<file path="src/rtl/rs_pkg.sv">
// ============================================================================
//  Module      : rs_pkg
//  Description : GF(2^SW) arithmetic helpers and shared types for the
//                parametrised Reed-Solomon encoder.
//  Revision    : 1.0 - initial release
// ============================================================================
`default_nettype none

package rs_pkg;

    localparam int MAX_NPAR = 64;

    typedef logic [MAX_NPAR-1:0][15:0] coef_vec_t;

    typedef enum logic [1:0] {
        IDLE   = 2'd0,
        DATA   = 2'd1,
        PARITY = 2'd2
    } state_t;

    // Shift-and-add multiply; the result stays below 2^sw for inputs below 2^sw.
    function automatic int unsigned gf_mul(input int unsigned a, input int unsigned b,
                                           input int sw, input int unsigned poly);
        int unsigned p;
        int unsigned x;
        p = 0;
        x = a;
        for (int i = 0; i < 16; i++) begin
            if (i < sw) begin
                if (b[i]) p = p ^ x;
                x = x << 1;
                if (x[sw]) x = x ^ poly;
            end
        end
        return p;
    endfunction

    function automatic int unsigned gf_pow(input int e, input int sw, input int unsigned poly);
        int unsigned r;
        r = 1;
        for (int i = 0; i < e; i++) r = gf_mul(r, 2, sw, poly);
        return r;
    endfunction

    // Expands prod(x + alpha^(fcr+i)); entry j is the coefficient of x^j.
    function automatic coef_vec_t gen_poly(input int npar, input int fcr, input int sw,
                                           input int unsigned poly);
        logic [MAX_NPAR:0][15:0] g;
        int unsigned root;
        coef_vec_t res;
        g    = '0;
        g[0] = 16'd1;
        for (int i = 0; i < npar; i++) begin
            root = gf_pow(fcr + i, sw, poly);
            for (int j = i + 1; j > 0; j--)
                g[j] = g[j-1] ^ 16'(gf_mul(32'(g[j]), root, sw, poly));
            g[0] = 16'(gf_mul(32'(g[0]), root, sw, poly));
        end
        for (int j = 0; j < MAX_NPAR; j++) res[j] = g[j];
        return res;
    endfunction

endpackage

`default_nettype wire

</file>
<file path="src/rtl/rs_par_stage.sv">
// ============================================================================
//  Module      : rs_par_stage
//  Description : One parity register of the RS division LFSR with its
//                constant generator-coefficient multiply.
//  Revision    : 1.0 - initial release
// ============================================================================
`default_nettype none

module rs_par_stage
    import rs_pkg::*;
#(
    parameter int          SW        = 8,
    parameter int unsigned PRIM_POLY = 'h11D,
    parameter int unsigned COEF      = 1
) (
    input  logic          clk,
    input  logic          rst,
    input  logic [SW-1:0] fb,
    input  logic [SW-1:0] prev,
    input  logic          shift_en,
    input  logic          fb_en,
    output logic [SW-1:0] par
);

    logic [SW-1:0] prod;

    always_comb begin
        prod = fb_en ? SW'(gf_mul(32'(fb), COEF, SW, PRIM_POLY)) : '0;
    end

    always_ff @(posedge clk or negedge rst) begin
        if (!rst) begin
            par <= '0;
        end else if (shift_en) begin
            par <= prev ^ prod;
        end
    end

endmodule

`default_nettype wire

</file>
<file path="src/rtl/rs_enc_param.sv">
// ============================================================================
//  Module      : rs_enc_param
//  Description : Streaming systematic RS encoder: passes message symbols
//                through, then appends NPAR parity symbols in-band.
//  Revision    : 1.0 - initial release
// ============================================================================
`default_nettype none

module rs_enc_param
    import rs_pkg::*;
#(
    parameter int          SW        = 8,
    parameter int unsigned PRIM_POLY = 'h11D,
    parameter int          FCR       = 0,
    parameter int          NPAR      = 16,
    parameter int          KMAX      = 239
) (
    input  logic          clk,
    input  logic          rst,
    input  logic          in_valid,
    output logic          in_ready,
    input  logic [SW-1:0] in_data,
    input  logic          in_last,
    output logic          out_valid,
    input  logic          out_ready,
    output logic [SW-1:0] out_data,
    output logic          out_last,
    output logic          out_par,
    output logic          err_len
);

    localparam int              MCW      = $clog2(KMAX + 1);
    localparam int              PCW      = $clog2(NPAR + 1);
    localparam coef_vec_t       GEN      = gen_poly(NPAR, FCR, SW, PRIM_POLY);
    localparam logic [MCW-1:0]  MSG_LAST = MCW'(KMAX - 1);
    localparam logic [PCW-1:0]  PAR_LAST = PCW'(NPAR - 1);

    state_t          state;
    logic [MCW-1:0]  msg_cnt;
    logic [PCW-1:0]  par_cnt;
    logic [SW-1:0]   r [0:NPAR-1];
    logic [SW-1:0]   fb;
    logic            load;
    logic            accept;
    logic            last_sym;
    logic            par_emit;
    logic            shift_en;

    always_comb begin
        load     = !out_valid || out_ready;
        in_ready = (state != PARITY) && load;
        accept   = in_valid && in_ready;
        last_sym = in_last || (msg_cnt == MSG_LAST);
        par_emit = (state == PARITY) && load;
        shift_en = accept || par_emit;
        fb       = in_data ^ r[NPAR-1];
    end

    // Feedback is gated off while draining, so the chain becomes a plain shift.
    generate
        for (genvar i = 0; i < NPAR; i++) begin : g_stage
            logic [SW-1:0] prev;
            if (i == 0) begin : g_first
                assign prev = '0;
            end else begin : g_chain
                assign prev = r[i-1];
            end
            rs_par_stage #(
                .SW        (SW),
                .PRIM_POLY (PRIM_POLY),
                .COEF      (32'(GEN[i]))
            ) u_stage (
                .clk      (clk),
                .rst      (rst),
                .fb       (fb),
                .prev     (prev),
                .shift_en (shift_en),
                .fb_en    (accept),
                .par      (r[i])
            );
        end
    endgenerate

    always_ff @(posedge clk or negedge rst) begin
        if (!rst) begin
            state     <= IDLE;
            msg_cnt   <= '0;
            par_cnt   <= '0;
            err_len   <= 1'b0;
            out_valid <= 1'b0;
            out_data  <= '0;
            out_last  <= 1'b0;
            out_par   <= 1'b0;
        end else begin
            err_len <= accept && !in_last && (msg_cnt == MSG_LAST);
            if (accept) begin
                msg_cnt <= last_sym ? '0 : msg_cnt + 1'b1;
                state   <= last_sym ? PARITY : DATA;
            end
            if (par_emit) begin
                if (par_cnt == PAR_LAST) begin
                    par_cnt <= '0;
                    state   <= IDLE;
                end else begin
                    par_cnt <= par_cnt + 1'b1;
                end
            end
            if (load) begin
                if (accept) begin
                    out_valid <= 1'b1;
                    out_data  <= in_data;
                    out_par   <= 1'b0;
                    out_last  <= 1'b0;
                end else if (par_emit) begin
                    out_valid <= 1'b1;
                    out_data  <= r[NPAR-1];
                    out_par   <= 1'b1;
                    out_last  <= (par_cnt == PAR_LAST);
                end else begin
                    out_valid <= 1'b0;
                    out_par   <= 1'b0;
                    out_last  <= 1'b0;
                end
            end
        end
    end

endmodule

`default_nettype wire

</file>
<file path="config.mk">
export PLATFORM = ihp-sg13g2
export DESIGN_NAME = rs_enc_param
export DESIGN_NICKNAME = d
export VERILOG_FILES = /design/src/rtl/rs_pkg.sv /design/src/rtl/rs_par_stage.sv /design/src/rtl/rs_enc_param.sv
export SDC_FILE = /design/constraint.sdc
export NUM_CORES = 1
export LEC_CHECK = 0
export BUFFER_PORTS_ARGS = -buffer_cell sg13g2_buf_2
export CORE_MARGIN = 22
export CORE_UTILIZATION = 57
export CTS_BUF_LIST = sg13g2_buf_8
export DETAILED_ROUTE_END_ITERATION = 8
export GPL_TIMING_DRIVEN = 1
export PLACE_DENSITY = 0.91
export SLEW_MARGIN = 20
export SYNTH_ARGS = -nofsm -noshare
export SYNTH_HDL_FRONTEND = slang
export SYNTH_SLANG_ARGS = --single-unit
</file>
<file path="constraint.sdc">
create_clock -name clk -period 1.5 [get_ports clk]
set_input_delay 0.3 -clock clk [delete_from_list [all_inputs] [get_ports clk]]
set_output_delay 0.3 -clock clk [all_outputs]
set_load 0.02 [all_outputs]
</file>
Word level (Yosys, flattened, before mapping)
Cells that the tools add are included.

storage, ports and cells
  register bits = 155
  bits of input ports = 13
  output and inout port bits = 13
  word-level logic and storage cells = 131

operators by class
  equality and inequality tests = 4
  muxes and demuxes = 35
  reduce and logical (&&, ||, !) cells = 12
  add/sub/neg operators = 2
  bitwise logic cells = 54

operators by type and width
  cell                                                              number
  8-bit bitwise XOR                                                 47
  8-bit 2-to-1 mux                                                  18
  5-bit 2-to-1 mux                                                  8
  4-bit NOT                                                         7
  8-bit by 1-bit adder with 8-bit output (second input constant)    1
  8-bit == test (second input constant)                             1
  2-bit 2-to-1 mux                                                  4
  5-bit by 1-bit adder with 5-bit output (second input constant)    1
  5-bit by 4-bit == test with 1-bit output (second input constant)  1
  1-bit logical AND                                                 5
  1-bit 2-to-1 mux                                                  5
  1-bit logical OR                                                  3
  2-bit == test (second input constant)                             1
  1-bit zero test                                                   2
  2-bit != test (second input constant)                             1
  2-bit AND reduction                                               1
  2-bit nonzero test                                                1

Logic depth before layout (Yosys ltp)
Gate-level depths: netlist of run 1.

  word-level depth = 18
  mapped depth = 9
  gate-level depth less buffers = 7

Hierarchy
A second synthesis of run 1 with hierarchy kept.

second synthesis, totals
  cell total of the unflattened synthesis = 1400
  area total of the unflattened synthesis = 21092.1 sq um

by module, submodules not included
  module                              cells each  area each (sq um)  times used  seq. area each (sq um)
  rs_enc_param                        151         2501.8             1           1322.7
  rs_par_stage (g_stage[10].u_stage)  108         1400.7             1           391.9
  rs_par_stage (g_stage[4].u_stage)   84          1310.0             1           391.9
  rs_par_stage (g_stage[7].u_stage)   95          1290.0             1           391.9
  rs_par_stage (g_stage[0].u_stage)   91          1244.7             1           391.9
  rs_par_stage (g_stage[14].u_stage)  90          1237.4             1           391.9
  rs_par_stage (g_stage[1].u_stage)   78          1192.1             1           391.9
  rs_par_stage (g_stage[9].u_stage)   77          1186.6             1           391.9
  rs_par_stage (g_stage[5].u_stage)   72          1170.3             1           391.9
  rs_par_stage (g_stage[15].u_stage)  73          1137.6             1           391.9
  rs_par_stage (g_stage[6].u_stage)   70          1130.4             1           391.9
  rs_par_stage (g_stage[11].u_stage)  75          1085.0             1           391.9
  rs_par_stage (g_stage[3].u_stage)   67          1075.9             1           391.9
  rs_par_stage (g_stage[2].u_stage)   74          1072.3             1           391.9
  3 more rows                         n/a         n/a                n/a         n/a

Worst setup path after synthesis of run 1
Ideal clock, no wire load.

  path type = input to register
  start = in in_data[6]
  end = reg g_stage[4].u_stage.par[7]
  data arrival time = 1.511 ns
  buffers on the path = 1
  cell stages on the path = 8
  setup slack = -0.150 ns
  setup time = 0.138 ns
  data required time = 1.362 ns
  cells stage by stage = xor2_1 > xor2_1 > buf_4 > xnor2_1 > xnor2_1 > xor2_1 > o21ai_1 > a221oi_1

on the way
  cells in the longest elaborated chain, start to end = 9
  elaborated cells between the ends (all ways) = 11
  classes of those cells = mux (4); bitwise (7)

RTL lines
  element                 RTL line            text
  start: declaration      rs_enc_param.sv:22  input logic [SW-1:0] in_data,
  8-bit bitwise XOR (*)   rs_enc_param.sv:56  fb = in_data ^ r[NPAR-1];
  5-bit 2-to-1 mux (*)    rs_pkg.sv:32        if (x[sw]) x = x ^ poly;
  4-bit NOT (no line)     n/a
  5-bit 2-to-1 mux        rs_pkg.sv:32
  4-bit NOT (no line)     n/a
  5-bit 2-to-1 mux        rs_pkg.sv:32
  8-bit bitwise XOR (*)   rs_pkg.sv:30        if (b[i]) p = p ^ x;
  8-bit 2-to-1 mux (*)    rs_par_stage.sv:28  prod = fb_en ? SW'(gf_mul(32'(fb), COEF, SW, PRIM_POLY)) : '0;
  8-bit bitwise XOR (*)   rs_par_stage.sv:35  par <= prev ^ prod;
  end signal: assignment  rs_par_stage.sv:35
  end: declaration        rs_par_stage.sv:22  output logic [SW-1:0] par

Every way passes the cells marked *; elsewhere a longest branch is shown, timed or not.
A chain may end at the register's enable or synchronous reset.

Worst setup path after layout of run 1
  start = reg g_stage[15].u_stage.par[4]
  end = reg g_stage[12].u_stage.par[7]

on the way
  cells in the longest elaborated chain, start to end = 7
  elaborated cells between the ends (all ways) = 8
  classes of those cells = mux (2); bitwise (6)

RTL lines
  element                         RTL line
  start: declaration              rs_par_stage.sv:22
  start signal: assignment        rs_par_stage.sv:35
  8-bit bitwise XOR (*)           rs_enc_param.sv:56
  8-bit bitwise XOR (3 in a row)  rs_pkg.sv:30
  8-bit bitwise XOR (*)           rs_pkg.sv:30
  8-bit 2-to-1 mux (*)            rs_par_stage.sv:28
  8-bit bitwise XOR (*)           rs_par_stage.sv:35
  end signal: assignment          rs_par_stage.sv:35
  end: declaration                rs_par_stage.sv:22

Marks and branches as above.

==> results of run 1 <==
[per-layer routing]
| layer | up-vias | wire, um | global-route usage (%) | share of wire (%) |
|---|---|---|---|---|
| Metal5 | - | 642 | 0.0313 | 1.1 |
| Metal4 | 171 | 15600 | 5.63 | 26 |
| Metal3 | 1794 | 21100 | 18.9 | 36 |
| Metal2 | 4982 | 22000 | 34.8 | 37 |
| Metal1 | 4218 | - | - | - |
[sequential cells by signal (all words and copies together), names as in the netlist, 2 cells and up]
| name | cells |
|---|---|
| state | 2 |
| g_stage.u_stage.par | 128 |
| par_cnt | 5 |
| msg_cnt | 8 |
| out_data | 8 |
[synthesized netlist by cell type]
master | number | area, um2
dfrbpq_1 | 155 | 7590
o21ai_1 | 125 | 1130
inv_1 | 113 | 615
xnor2_1 | 85 | 1230
a21oi_1 | 80 | 726
nor2_1 | 70 | 508
a221oi_1 | 56 | 813
buf_1 | 53 | 385
xor2_1 | 49 | 711
a22oi_1 | 38 | 412
nand3_1 | 31 | 281
nand2_1 | 24 | 174
nand2b_1 | 23 | 209
a21o_1 | 15 | 191
and3_1 | 13 | 165
buf_2 | 8 | 72.6
buf_4 | 8 | 116
nor3_1 | 8 | 72.6
and2_1 | 5 | 45.4
buf_8 | 5 | 118
nand3b_1 | 5 | 63.5
nor2b_1 | 4 | 36.3
nand4_1 | 2 | 21.8
nor4_1 | 2 | 21.8
and4_1 | 1 | 14.5
nand2_2 | 1 | 10.9
or2_1 | 1 | 9.07
[final cells by class]
class	count	area (um2)
Timing Repair Buffer	388	4170
Multi-Input combinational cell	638	7130
Clock inverter	5	27.2
Fill cell	770	6280
Clock buffer	49	1160
Inverter	113	615
Sequential cell	155	7610
[critical path: cells and delay by family, from the launching register on]
| kind | cells | cell delay, ns |
|---|---|---|
| XOR/XNOR | 5 | 1.26 |
| AO/OA/AOI/OAI | 2 | 0.34 |
| flip-flops | 1 | 0.19 |
| buffers and inverters | 1 | 0.19 |
[logic make-up after synthesis]
kind of cell / Yosys count / share of synthesized area [%]
flops: 155 / 48.2
simple gates: 190 / 10.4
buf+inv: 187 / 8.29
xor+xnor: 134 / 12.3
compound gates: 314 / 20.8
[stage by stage]
stage	area, um2	utilization (%)	instances
after floorplan	15800	-	980
after global placement	17600	65.2	1191
after detailed placement	17600	65.2	1193
after CTS	19200	71.3	1285
after global routing	20700	76.7	1348
final	20700	76.7	1348
[timing repair]
action                                  CTS  global route
setup buffers                            44            93
endpoints found under the setup margin  116           136
pin swaps                                53           164
gates resized for setup                  48           168
[how the worst max path moves through the flow]
stage                                             end  cells past startpoint                              startpoint
2_1_floorplan  g_stage[12].u_stage.par[7]$_DFFE_PN0P_                      9                              in_data[2]
3_3_place_gp   g_stage[15].u_stage.par[5]$_DFFE_PN0P_                      8                              in_data[5]
3_5_place_dp    g_stage[4].u_stage.par[4]$_DFFE_PN0P_                      9                              in_data[5]
4_1_cts        g_stage[13].u_stage.par[5]$_DFFE_PN0P_                      8  g_stage[15].u_stage.par[4]$_DFFE_PN0P_
5_1_grt        g_stage[12].u_stage.par[7]$_DFFE_PN0P_                      9  g_stage[15].u_stage.par[3]$_DFFE_PN0P_
6_report       g_stage[12].u_stage.par[7]$_DFFE_PN0P_                      8  g_stage[15].u_stage.par[4]$_DFFE_PN0P_
==> reports/qor.csv, run 1 <==
stage,metric,value,unit
outcome,status,"complete, but fails checks",
outcome,violations,"max-fanout violations, negative setup slack",
logic_synthesis,synth-seq-area-share,48.2,%
sta,hold_violations,0,
sta,worst_pin_slew,0.339,ns
cts,insertion_delay,0.32,ns
global_route,grtUsageTotal,14.2,%
hold_path,hold_depth,2,
placed_design,post-dp-hpwl,27600,um
sta,slew_viol_final,0,
floorplan,initial_core_util,58.4,%
floorplan,dieArea,44200,um2
logic_synthesis,ys_warn_count,1,
floorplan,n_tap_cell,0,
cts,clk_pin_slew,0.03,ns
logic_synthesis,yosysUniqueCellTypes,27,
global_route,first_global_vias,9422,
worst_setup_path,cp.required,1.66,ns
floorplan,rows,43,
sta,timing.hold.ws,0.171,ns
placed_design,place_congestion,0.537,
cts,cts.sinks,155,
logic_synthesis,synth_nets,993,
run,maxCapViolations,0,
sta,fin_skew,0.0212,ns
sta,fin_crit_sh,143,%
sta,setup_tns,-21.95,ns
hold_path,hold_path_class,primary input to flop,
cts,cts.hold.buffers_added,0,
sta,relSlewSlack,86.5,%
cts,cts-root-buf,buf_8,
global_route,grt_pass1_wl,71600,um
cts,numCtsBuffers,49,
global_route,grt_max_degree,17,
route,drtIter0Drc,2136,
worst_setup_path,r2r-start,g_stage[15].u_stage.par[4]$_DFFE_PN0P_,
route,routed_wl,59300,um
sta,drv_fanout,1,
logic_synthesis,synth.ff_latch_count,155,
route,avgViaCountPerCell,8.28,
cts,cts_tree,built,
sta,rsz0062_at_grt,yes,
cells_and_area,final_common_cell,buf_1,
logic_synthesis,netlist_instances,980,
route,vias,11200,
sta,layout_min_cycle_time,2.14,ns
hold_path,min_to,err_len$_DFF_PN0_,
cells_and_area,fin_nets,1358,
sta,setup_ws,-0.645,ns
route,ant_nets,0,
cells_and_area,drive_gt1_share,23.3,%
placed_design,io_buffers,25,
route,drc,0,
global_route,antenna_found_initial,0,
worst_setup_path,crit_path_max_incr_delay,0.32,ns
sta,fmax,466,MHz
global_route,grt-ovfl-total,0,
worst_setup_path,path_cells,xnor2_1 -> buf_4 -> xnor2_1 -> xnor2_1 -> xnor2_1 -> xor2_1 -> o21ai_1 -> a221oi_1,
cells_and_area,diodes,0,
logic_synthesis,postSynthAreaPerCell,16.1,um2
worst_setup_path,end_kind,flop,
placed_design,pre_cts_ws,-0.359,ns
cells_and_area,layout_common_cells,"buf_1 (194), dfrbpq_1 (146), o21ai_1 (125)",
worst_setup_path,worst_path_max_delay_cell,xor2_1,
route,wl_per_cell,44.0,um
floorplan,die_h,210,um
sta,setup_viol,121,
worst_setup_path,arrival,2.30,ns
worst_setup_path,cpMostUsedCell,xnor2_1,
worst_setup_path,start_kind,flop,
floorplan,coreArea,27000,um2
worst_setup_path,critical_path_class,flop to flop,
cells_and_area,area_delta_synth_final,31.5,%
cts,cts_max_level,5,
floorplan,die_w,210,um
worst_setup_path,rr_endpoint,g_stage[12].u_stage.par[7]$_DFFE_PN0P_,
worst_setup_path,path_max_fanout,5,
cts,clock_path_buffers,3,
worst_setup_path,r2r_slack,-0.64,ns
floorplan,ios,26,
hold_path,min_from,in_last,
route,drt_pass1_iterations,5,
logic_synthesis,synthesis.area,15800,um2
worst_setup_path,r2r_cells,8,
Power of run 1 is not shown: default switching activity piles up to over one toggle a cycle in this logic, so the estimate is an artifact.
==> inputs of run 2 (changes only) <==
Settings changed: CORE_MARGIN 22 to 24.
==> run 2 against run 1 <==
The run still ends with max-fanout violations, negative setup slack unresolved; largest cell class unchanged; core utilization rose by 1.1 points; critical path depth rose by 3; final cell count rose by 0.74%; first-iteration DRC count fell by 12%.
==> reports/qor.csv, run 2 (same netlist as run 1, synthesis figures left out) <==
stage,metric,value,unit
cts,numCtsBuffers,49,
sta,relSlewSlack,88.1,%
cells_and_area,area_delta_synth_final,33.4,%
worst_setup_path,cpMostUsedCell,xnor2_1,
placed_design,place_congestion,0.522,
hold_path,hold_path_class,primary input to flop,
global_route,grt-ovfl-total,0,
cells_and_area,fin_nets,1368,
cts,cts_max_level,5,
worst_setup_path,rr_endpoint,g_stage[4].u_stage.par[0]$_DFFE_PN0P_,
outcome,violations,"max-fanout violations, negative setup slack",
worst_setup_path,path_cells,xnor2_1 -> xnor2_1 -> buf_2 -> xnor2_1 -> buf_2 -> buf_1 -> xor2_1 -> xnor2_1 -> buf_1 -> and3_1 -> a221oi_1,
cells_and_area,largest_reg_flops,128,
placed_design,io_buffers,25,
floorplan,initial_core_util,58.4,%
cts,cts_tree,built,
worst_setup_path,r2r_slack,-0.60,ns
cells_and_area,layout_common_cells,"buf_1 (167), dfrbpq_1 (147), buf_2 (146)",
sta,fmax,475,MHz
cells_and_area,diodes,0,
cells_and_area,largest_register,g_stage.u_stage.par,
cells_and_area,fin_cells,1358,
cts,cts-root-buf,buf_8,
cells_and_area,regArea,7610,um2
cells_and_area,drive_gt1_share,26.2,%
sta,slew_viol_final,0,
cells_and_area,reg_top3,"g_stage.u_stage.par (128), msg_cnt (8), out_data (8)",
cts,clk_pin_slew,0.03,ns
cells_and_area,final_common_cell,buf_1,
sta,fin_skew,0.0120,ns
route,wl_per_cell,45.2,um
hold_path,min_to,err_len$_DFF_PN0_,
sta,fin_crit_sh,140,%
worst_setup_path,cp.required,1.69,ns
worst_setup_path,path_max_fanout,3,
outcome,status,"complete, but fails checks",
global_route,grt_pass1_wl,73900,um
route,vias,11300,
floorplan,n_tap_cell,0,
floorplan,ios,26,
sta,layout_min_cycle_time,2.10,ns
floorplan,dieArea,45900,um2
cells_and_area,fillerInstances,764,
global_route,grt_max_degree,17,
floorplan,rows,43,
worst_setup_path,crit_path_max_incr_delay,0.25,ns
sta,hold_violations,0,
placed_design,post-dp-hpwl,27200,um
hold_path,hold_depth,2,
floorplan,coreArea,27000,um2
cts,cts.sinks,155,
route,drc,0,
sta,timing.hold.ws,0.159,ns
cells_and_area,multiInputGateArea,7160,um2
cts,clock_path_buffers,3,
sta,rsz0062_at_grt,yes,
global_route,grtUsageTotal,14.4,%
worst_setup_path,r2r_cells,11,
placed_design,place_inst,1192,
route,ant_nets,0,
sta,worst_pin_slew,0.299,ns
run,maxCapViolations,0,
route,avgViaCountPerCell,8.32,
global_route,first_global_vias,9656,
worst_setup_path,arrival,2.29,ns
floorplan,die_w,214,um
hold_path,min_from,in_last,
route,drtIter0Drc,1886,
route,drt_pass1_iterations,5,
worst_setup_path,start_kind,flop,
worst_setup_path,worst_path_max_delay_cell,xnor2_1,
worst_setup_path,r2r-start,g_stage[15].u_stage.par[1]$_DFFE_PN0P_,
cts,insertion_delay,0.32,ns
global_route,antenna_found_initial,0,
sta,setup_ws,-0.603,ns
floorplan,die_h,214,um
worst_setup_path,critical_path_class,flop to flop,
cts,cts.hold.buffers_added,0,
route,routed_wl,61400,um
sta,drv_fanout,1,
worst_setup_path,end_kind,flop,
sta,setup_viol,122,
[run 2: cell types whose count changed in the layout (fill, tap and decap cells not counted)]
| cell | previous run | this run |
|---|---|---|
| a21oi_1 | 50 | 49 |
| dfrbpq_1 | 146 | 147 |
| buf_16 | 5 | 3 |
| buf_1 | 194 | 167 |
| dfrbpq_2 | 9 | 8 |
| nor2_2 | 22 | 27 |
| a21oi_2 | 30 | 31 |
| buf_4 | 15 | 17 |
| nor2_1 | 48 | 43 |
| buf_8 | 100 | 114 |
| buf_2 | 123 | 146 |
[run 2: area by class of cell]
class | count | area share, %
multi-input cells | 638 | 34.1
flip-flops and latches | 155 | 36.2
repair buffers | 398 | 21.2
clock inverters | 5 | 0.130
inverters | 113 | 2.93
clock buffers | 49 | 5.50
[run 2: timing repair]
item | in CTS | in global routing
pin swaps | 79 | 156
hold endpoints to repair | 0 | 0
setup endpoints to repair | 80 | 125
gates resized for setup | 59 | 159
setup buffers | 77 | 83
[run 2: critical path: cells and delay by family, from the launching register on]
| family | cells | cell delay [ns] |
|---|---|---|
| and+or+nand+nor | 1 | 0.14 |
| xor gates and xnor gates | 5 | 1.05 |
| buffers and inverters | 4 | 0.53 |
| AOI/OAI and AO/OA | 1 | 0.05 |
| DFF | 1 | 0.20 |
[run 2: metrics by stage]
step / worst slack, ns / utilization [%] / setup TNS [ns] / instance area (um2)
floorplan: -0.126 / - / -1.13 / 15800
global placement: -0.293 / 66.0 / -10.02 / 17800
detailed placement: -0.435 / 66.0 / -16.53 / 17800
CTS: -0.147 / 73.3 / -2.00 / 19800
global route: -0.574 / 77.9 / -29.28 / 21000
finish: -0.603 / 77.9 / -28.10 / 21000
[run 2: metal layers]
metal / GRT usage, % / vias up / routed length (um)
Metal1: - / 4235 / -
Metal2: 35.2 / 5074 / 22600
Metal3: 18.4 / 1748 / 20800
Metal4: 6.70 / 242 / 16800
Metal5: 0 / - / 1100
[run 2: worst max path at each step]
| stage | start | endpoint | slack (ns) | depth (start not counted) |
|---|---|---|---|---|
| after floorplan | in_data[2] | g_stage[12].u_stage.par[7]$_DFFE_PN0P_ | -0.13 | 9 |
| after global placement | in_data[4] | g_stage[15].u_stage.par[5]$_DFFE_PN0P_ | -0.29 | 8 |
| after detailed placement | in_data[4] | g_stage[15].u_stage.par[5]$_DFFE_PN0P_ | -0.43 | 8 |
| after CTS | g_stage[15].u_stage.par[7]$_DFFE_PN0P_ | g_stage[4].u_stage.par[4]$_DFFE_PN0P_ | -0.15 | 10 |
| after global routing | g_stage[15].u_stage.par[1]$_DFFE_PN0P_ | g_stage[10].u_stage.par[2]$_DFFE_PN0P_ | -0.57 | 11 |
| final | g_stage[15].u_stage.par[1]$_DFFE_PN0P_ | g_stage[4].u_stage.par[0]$_DFFE_PN0P_ | -0.60 | 11 |
Power of run 2 is left out for the same reason.
==> inputs of run 3 (changes only) <==
--- a/constraint.sdc
+++ b/constraint.sdc
@@ -3,2 +3,2 @@
 set_output_delay 0.3 -clock clk [all_outputs]
-set_load 0.02 [all_outputs]
+set_load 0.01 [all_outputs]
==> run 3 against run 2 <==
The run still ends with max-fanout violations, negative setup slack unresolved; core utilization down 1.9 points; largest cell class unchanged; via count down 3.9%; critical endpoint is now g_stage[4].u_stage.par[7]$_DFFE_PN0P_; clock skew up 0.0030 ns; wire length down 7.5%; critical path depth down 2; highest routed layer unchanged.
==> reports/qor.csv, run 3 (same netlist as run 1, synthesis figures left out) <==
stage,metric,value,unit
outcome,status,"complete, but fails checks",
outcome,violations,"max-fanout violations, negative setup slack",
global_route,grt.busiest_layer,Metal2,
cells_and_area,fin_nets,1356,
sta,slew_viol_final,0,
worst_setup_path,arrival,2.11,ns
route,ant_nets,0,
cts,cts-root-buf,buf_8,
cells_and_area,final_common_cell,buf_1,
worst_setup_path,path_cells,xnor2_1 -> buf_1 -> xnor2_1 -> buf_2 -> xnor2_1 -> xnor2_1 -> xor2_1 -> o21ai_1 -> a221oi_1,
route,drtIter0Drc,1771,
cells_and_area,reg_top3,"g_stage.u_stage.par (128), msg_cnt (8), out_data (8)",
route,routed_wl,56800,um
global_route,gr-usage-metal2,34.0,%
sta,fin_crit_sh,130,%
cts,clk_pin_slew,0.03,ns
placed_design,post-dp-hpwl,27600,um
sta,rsz0062_at_grt,yes,
sta,timing.hold.ws,0.139,ns
sta,setup_viol,111,
floorplan,coreArea,27000,um2
floorplan,n_tap_cell,0,
global_route,first_global_vias,9477,
worst_setup_path,path_max_fanout,3,
floorplan,rows,43,
cells_and_area,largest_reg_flops,128,
placed_design,io_buffers,25,
cts,cts_max_level,5,
sta,fmax,513,MHz
sta,drv_fanout,1,
global_route,antenna_found_initial,0,
floorplan,die_w,214,um
cts,cts.sinks,155,
worst_setup_path,worst_path_max_delay_cell,xnor2_1,
sta,fin_skew,0.0151,ns
worst_setup_path,cpMostUsedCell,xnor2_1,
cells_and_area,largest_register,g_stage.u_stage.par,
cts,numCtsBuffers,49,
sta,relSlewSlack,88.0,%
run,maxCapViolations,0,
cts,insertion_delay,0.32,ns
worst_setup_path,critical_path_class,flop to flop,
route,drc,0,
worst_setup_path,start_kind,flop,
sta,hold_violations,0,
hold_path,hold_path_class,primary input to flop,
global_route,grt_util_metal4,5.26,%
placed_design,place_congestion,0.554,
global_route,grt-ovfl-total,0,
cells_and_area,diodes,0,
cts,cts_tree,built,
worst_setup_path,end_kind,flop,
cts,clock_path_buffers,3,
sta,setup_ws,-0.448,ns
floorplan,die_h,214,um
placed_design,pre_cts_ws,-0.410,ns
cells_and_area,finish.instance_area,20500,um2
worst_setup_path,crit_path_max_incr_delay,0.25,ns
cells_and_area,drive_gt1_share,23.1,%
cells_and_area,layout_common_cells,"buf_1 (197), dfrbpq_1 (148), o21ai_1 (125)",
route,avgViaCountPerCell,8.06,
worst_setup_path,cp.required,1.66,ns
global_route,metal3_usage,17.7,%
cells_and_area,area_delta_synth_final,30.1,%
route,wl_per_cell,42.2,um
route,vias,10900,
floorplan,dieArea,45900,um2
placed_design,placed_cell_area,17500,um2
floorplan,initial_core_util,58.4,%
floorplan,ios,26,
sta,layout_min_cycle_time,1.95,ns
global_route,grt_pass1_wl,70700,um
sta,worst_pin_slew,0.300,ns
route,drt_pass1_iterations,5,
global_route,grtUsageTotal,13.6,%
global_route,grt_max_degree,17,
-- run 3: changes by cell type in the layout (fill, tap and decap cells not counted), moves of 4 or more --
cell	before	now
a21oi_1	49	55
buf_8	114	95
buf_2	146	121
nor2_1	43	38
nor2_2	27	32
a21oi_2	31	25
buf_4	17	21
buf_1	167	197
-- run 3: through the flow --
stage | setup TNS [ns] | util [%] | instances
floorplan | -1.13 | - | 980
global placement | -13.47 | 64.9 | 1190
detailed placement | -21.24 | 65.0 | 1192
CTS | -1.53 | 71.9 | 1296
global route | -28.38 | 75.9 | 1346
finish | -23.55 | 75.9 | 1346
-- run 3: final cells by class --
type / instances / area (um2)
sequential: 155 / 7610
timing repair buffer: 386 / 3960
clock buffer: 49 / 1160
inverter: 113 / 615
multi-input combinational: 638 / 7130
fill: 871 / 6490
clock inverter: 5 / 27.2
-- run 3: routing by layer --
metal | vias up | share of wire [%] | wire [um]
Metal5 | - | 1.3 | 713
Metal4 | 156 | 26 | 14700
Metal3 | 1611 | 35 | 19800
Metal2 | 4873 | 38 | 21500
Metal1 | 4213 | - | -
-- run 3: critical path: cells and delay by family, from the launching register on --
family	cells	cell delay [ns]
flops	1	0.19
compound gates	2	0.24
xor+xnor	5	1.05
buf+inv	2	0.30
-- run 3: final timing paths --
kind                                                         from                                    end  slack, ns  cells past startpoint
setup reg to reg           g_stage[15].u_stage.par[4]$_DFFE_PN0P_  g_stage[4].u_stage.par[7]$_DFFE_PN0P_      -0.45                      9
max in group asynchronous                                     rst                out_data[6]$_DFFE_PN0P_       0.62                      3
hold / removal                                            in_last                      err_len$_DFF_PN0_       0.14                      2
setup / recovery           g_stage[15].u_stage.par[4]$_DFFE_PN0P_  g_stage[4].u_stage.par[7]$_DFFE_PN0P_      -0.45                      9
hold reg to reg                               out_par$_DFFE_PN0P_                    out_par$_DFFE_PN0P_       0.29                      2
min in group asynchronous                                     rst  g_stage[5].u_stage.par[3]$_DFFE_PN0P_       0.38                      2
-- run 3: timing repair --
action / CTS / global route
endpoints found under the hold margin: 0 / 0
setup buffers: 64 / 79
gates resized for setup: 59 / 146
hold buffers: 0 / 0
pin swaps: 68 / 143
endpoints found under the setup margin: 92 / 130
Power of run 3 is left out for the same reason.
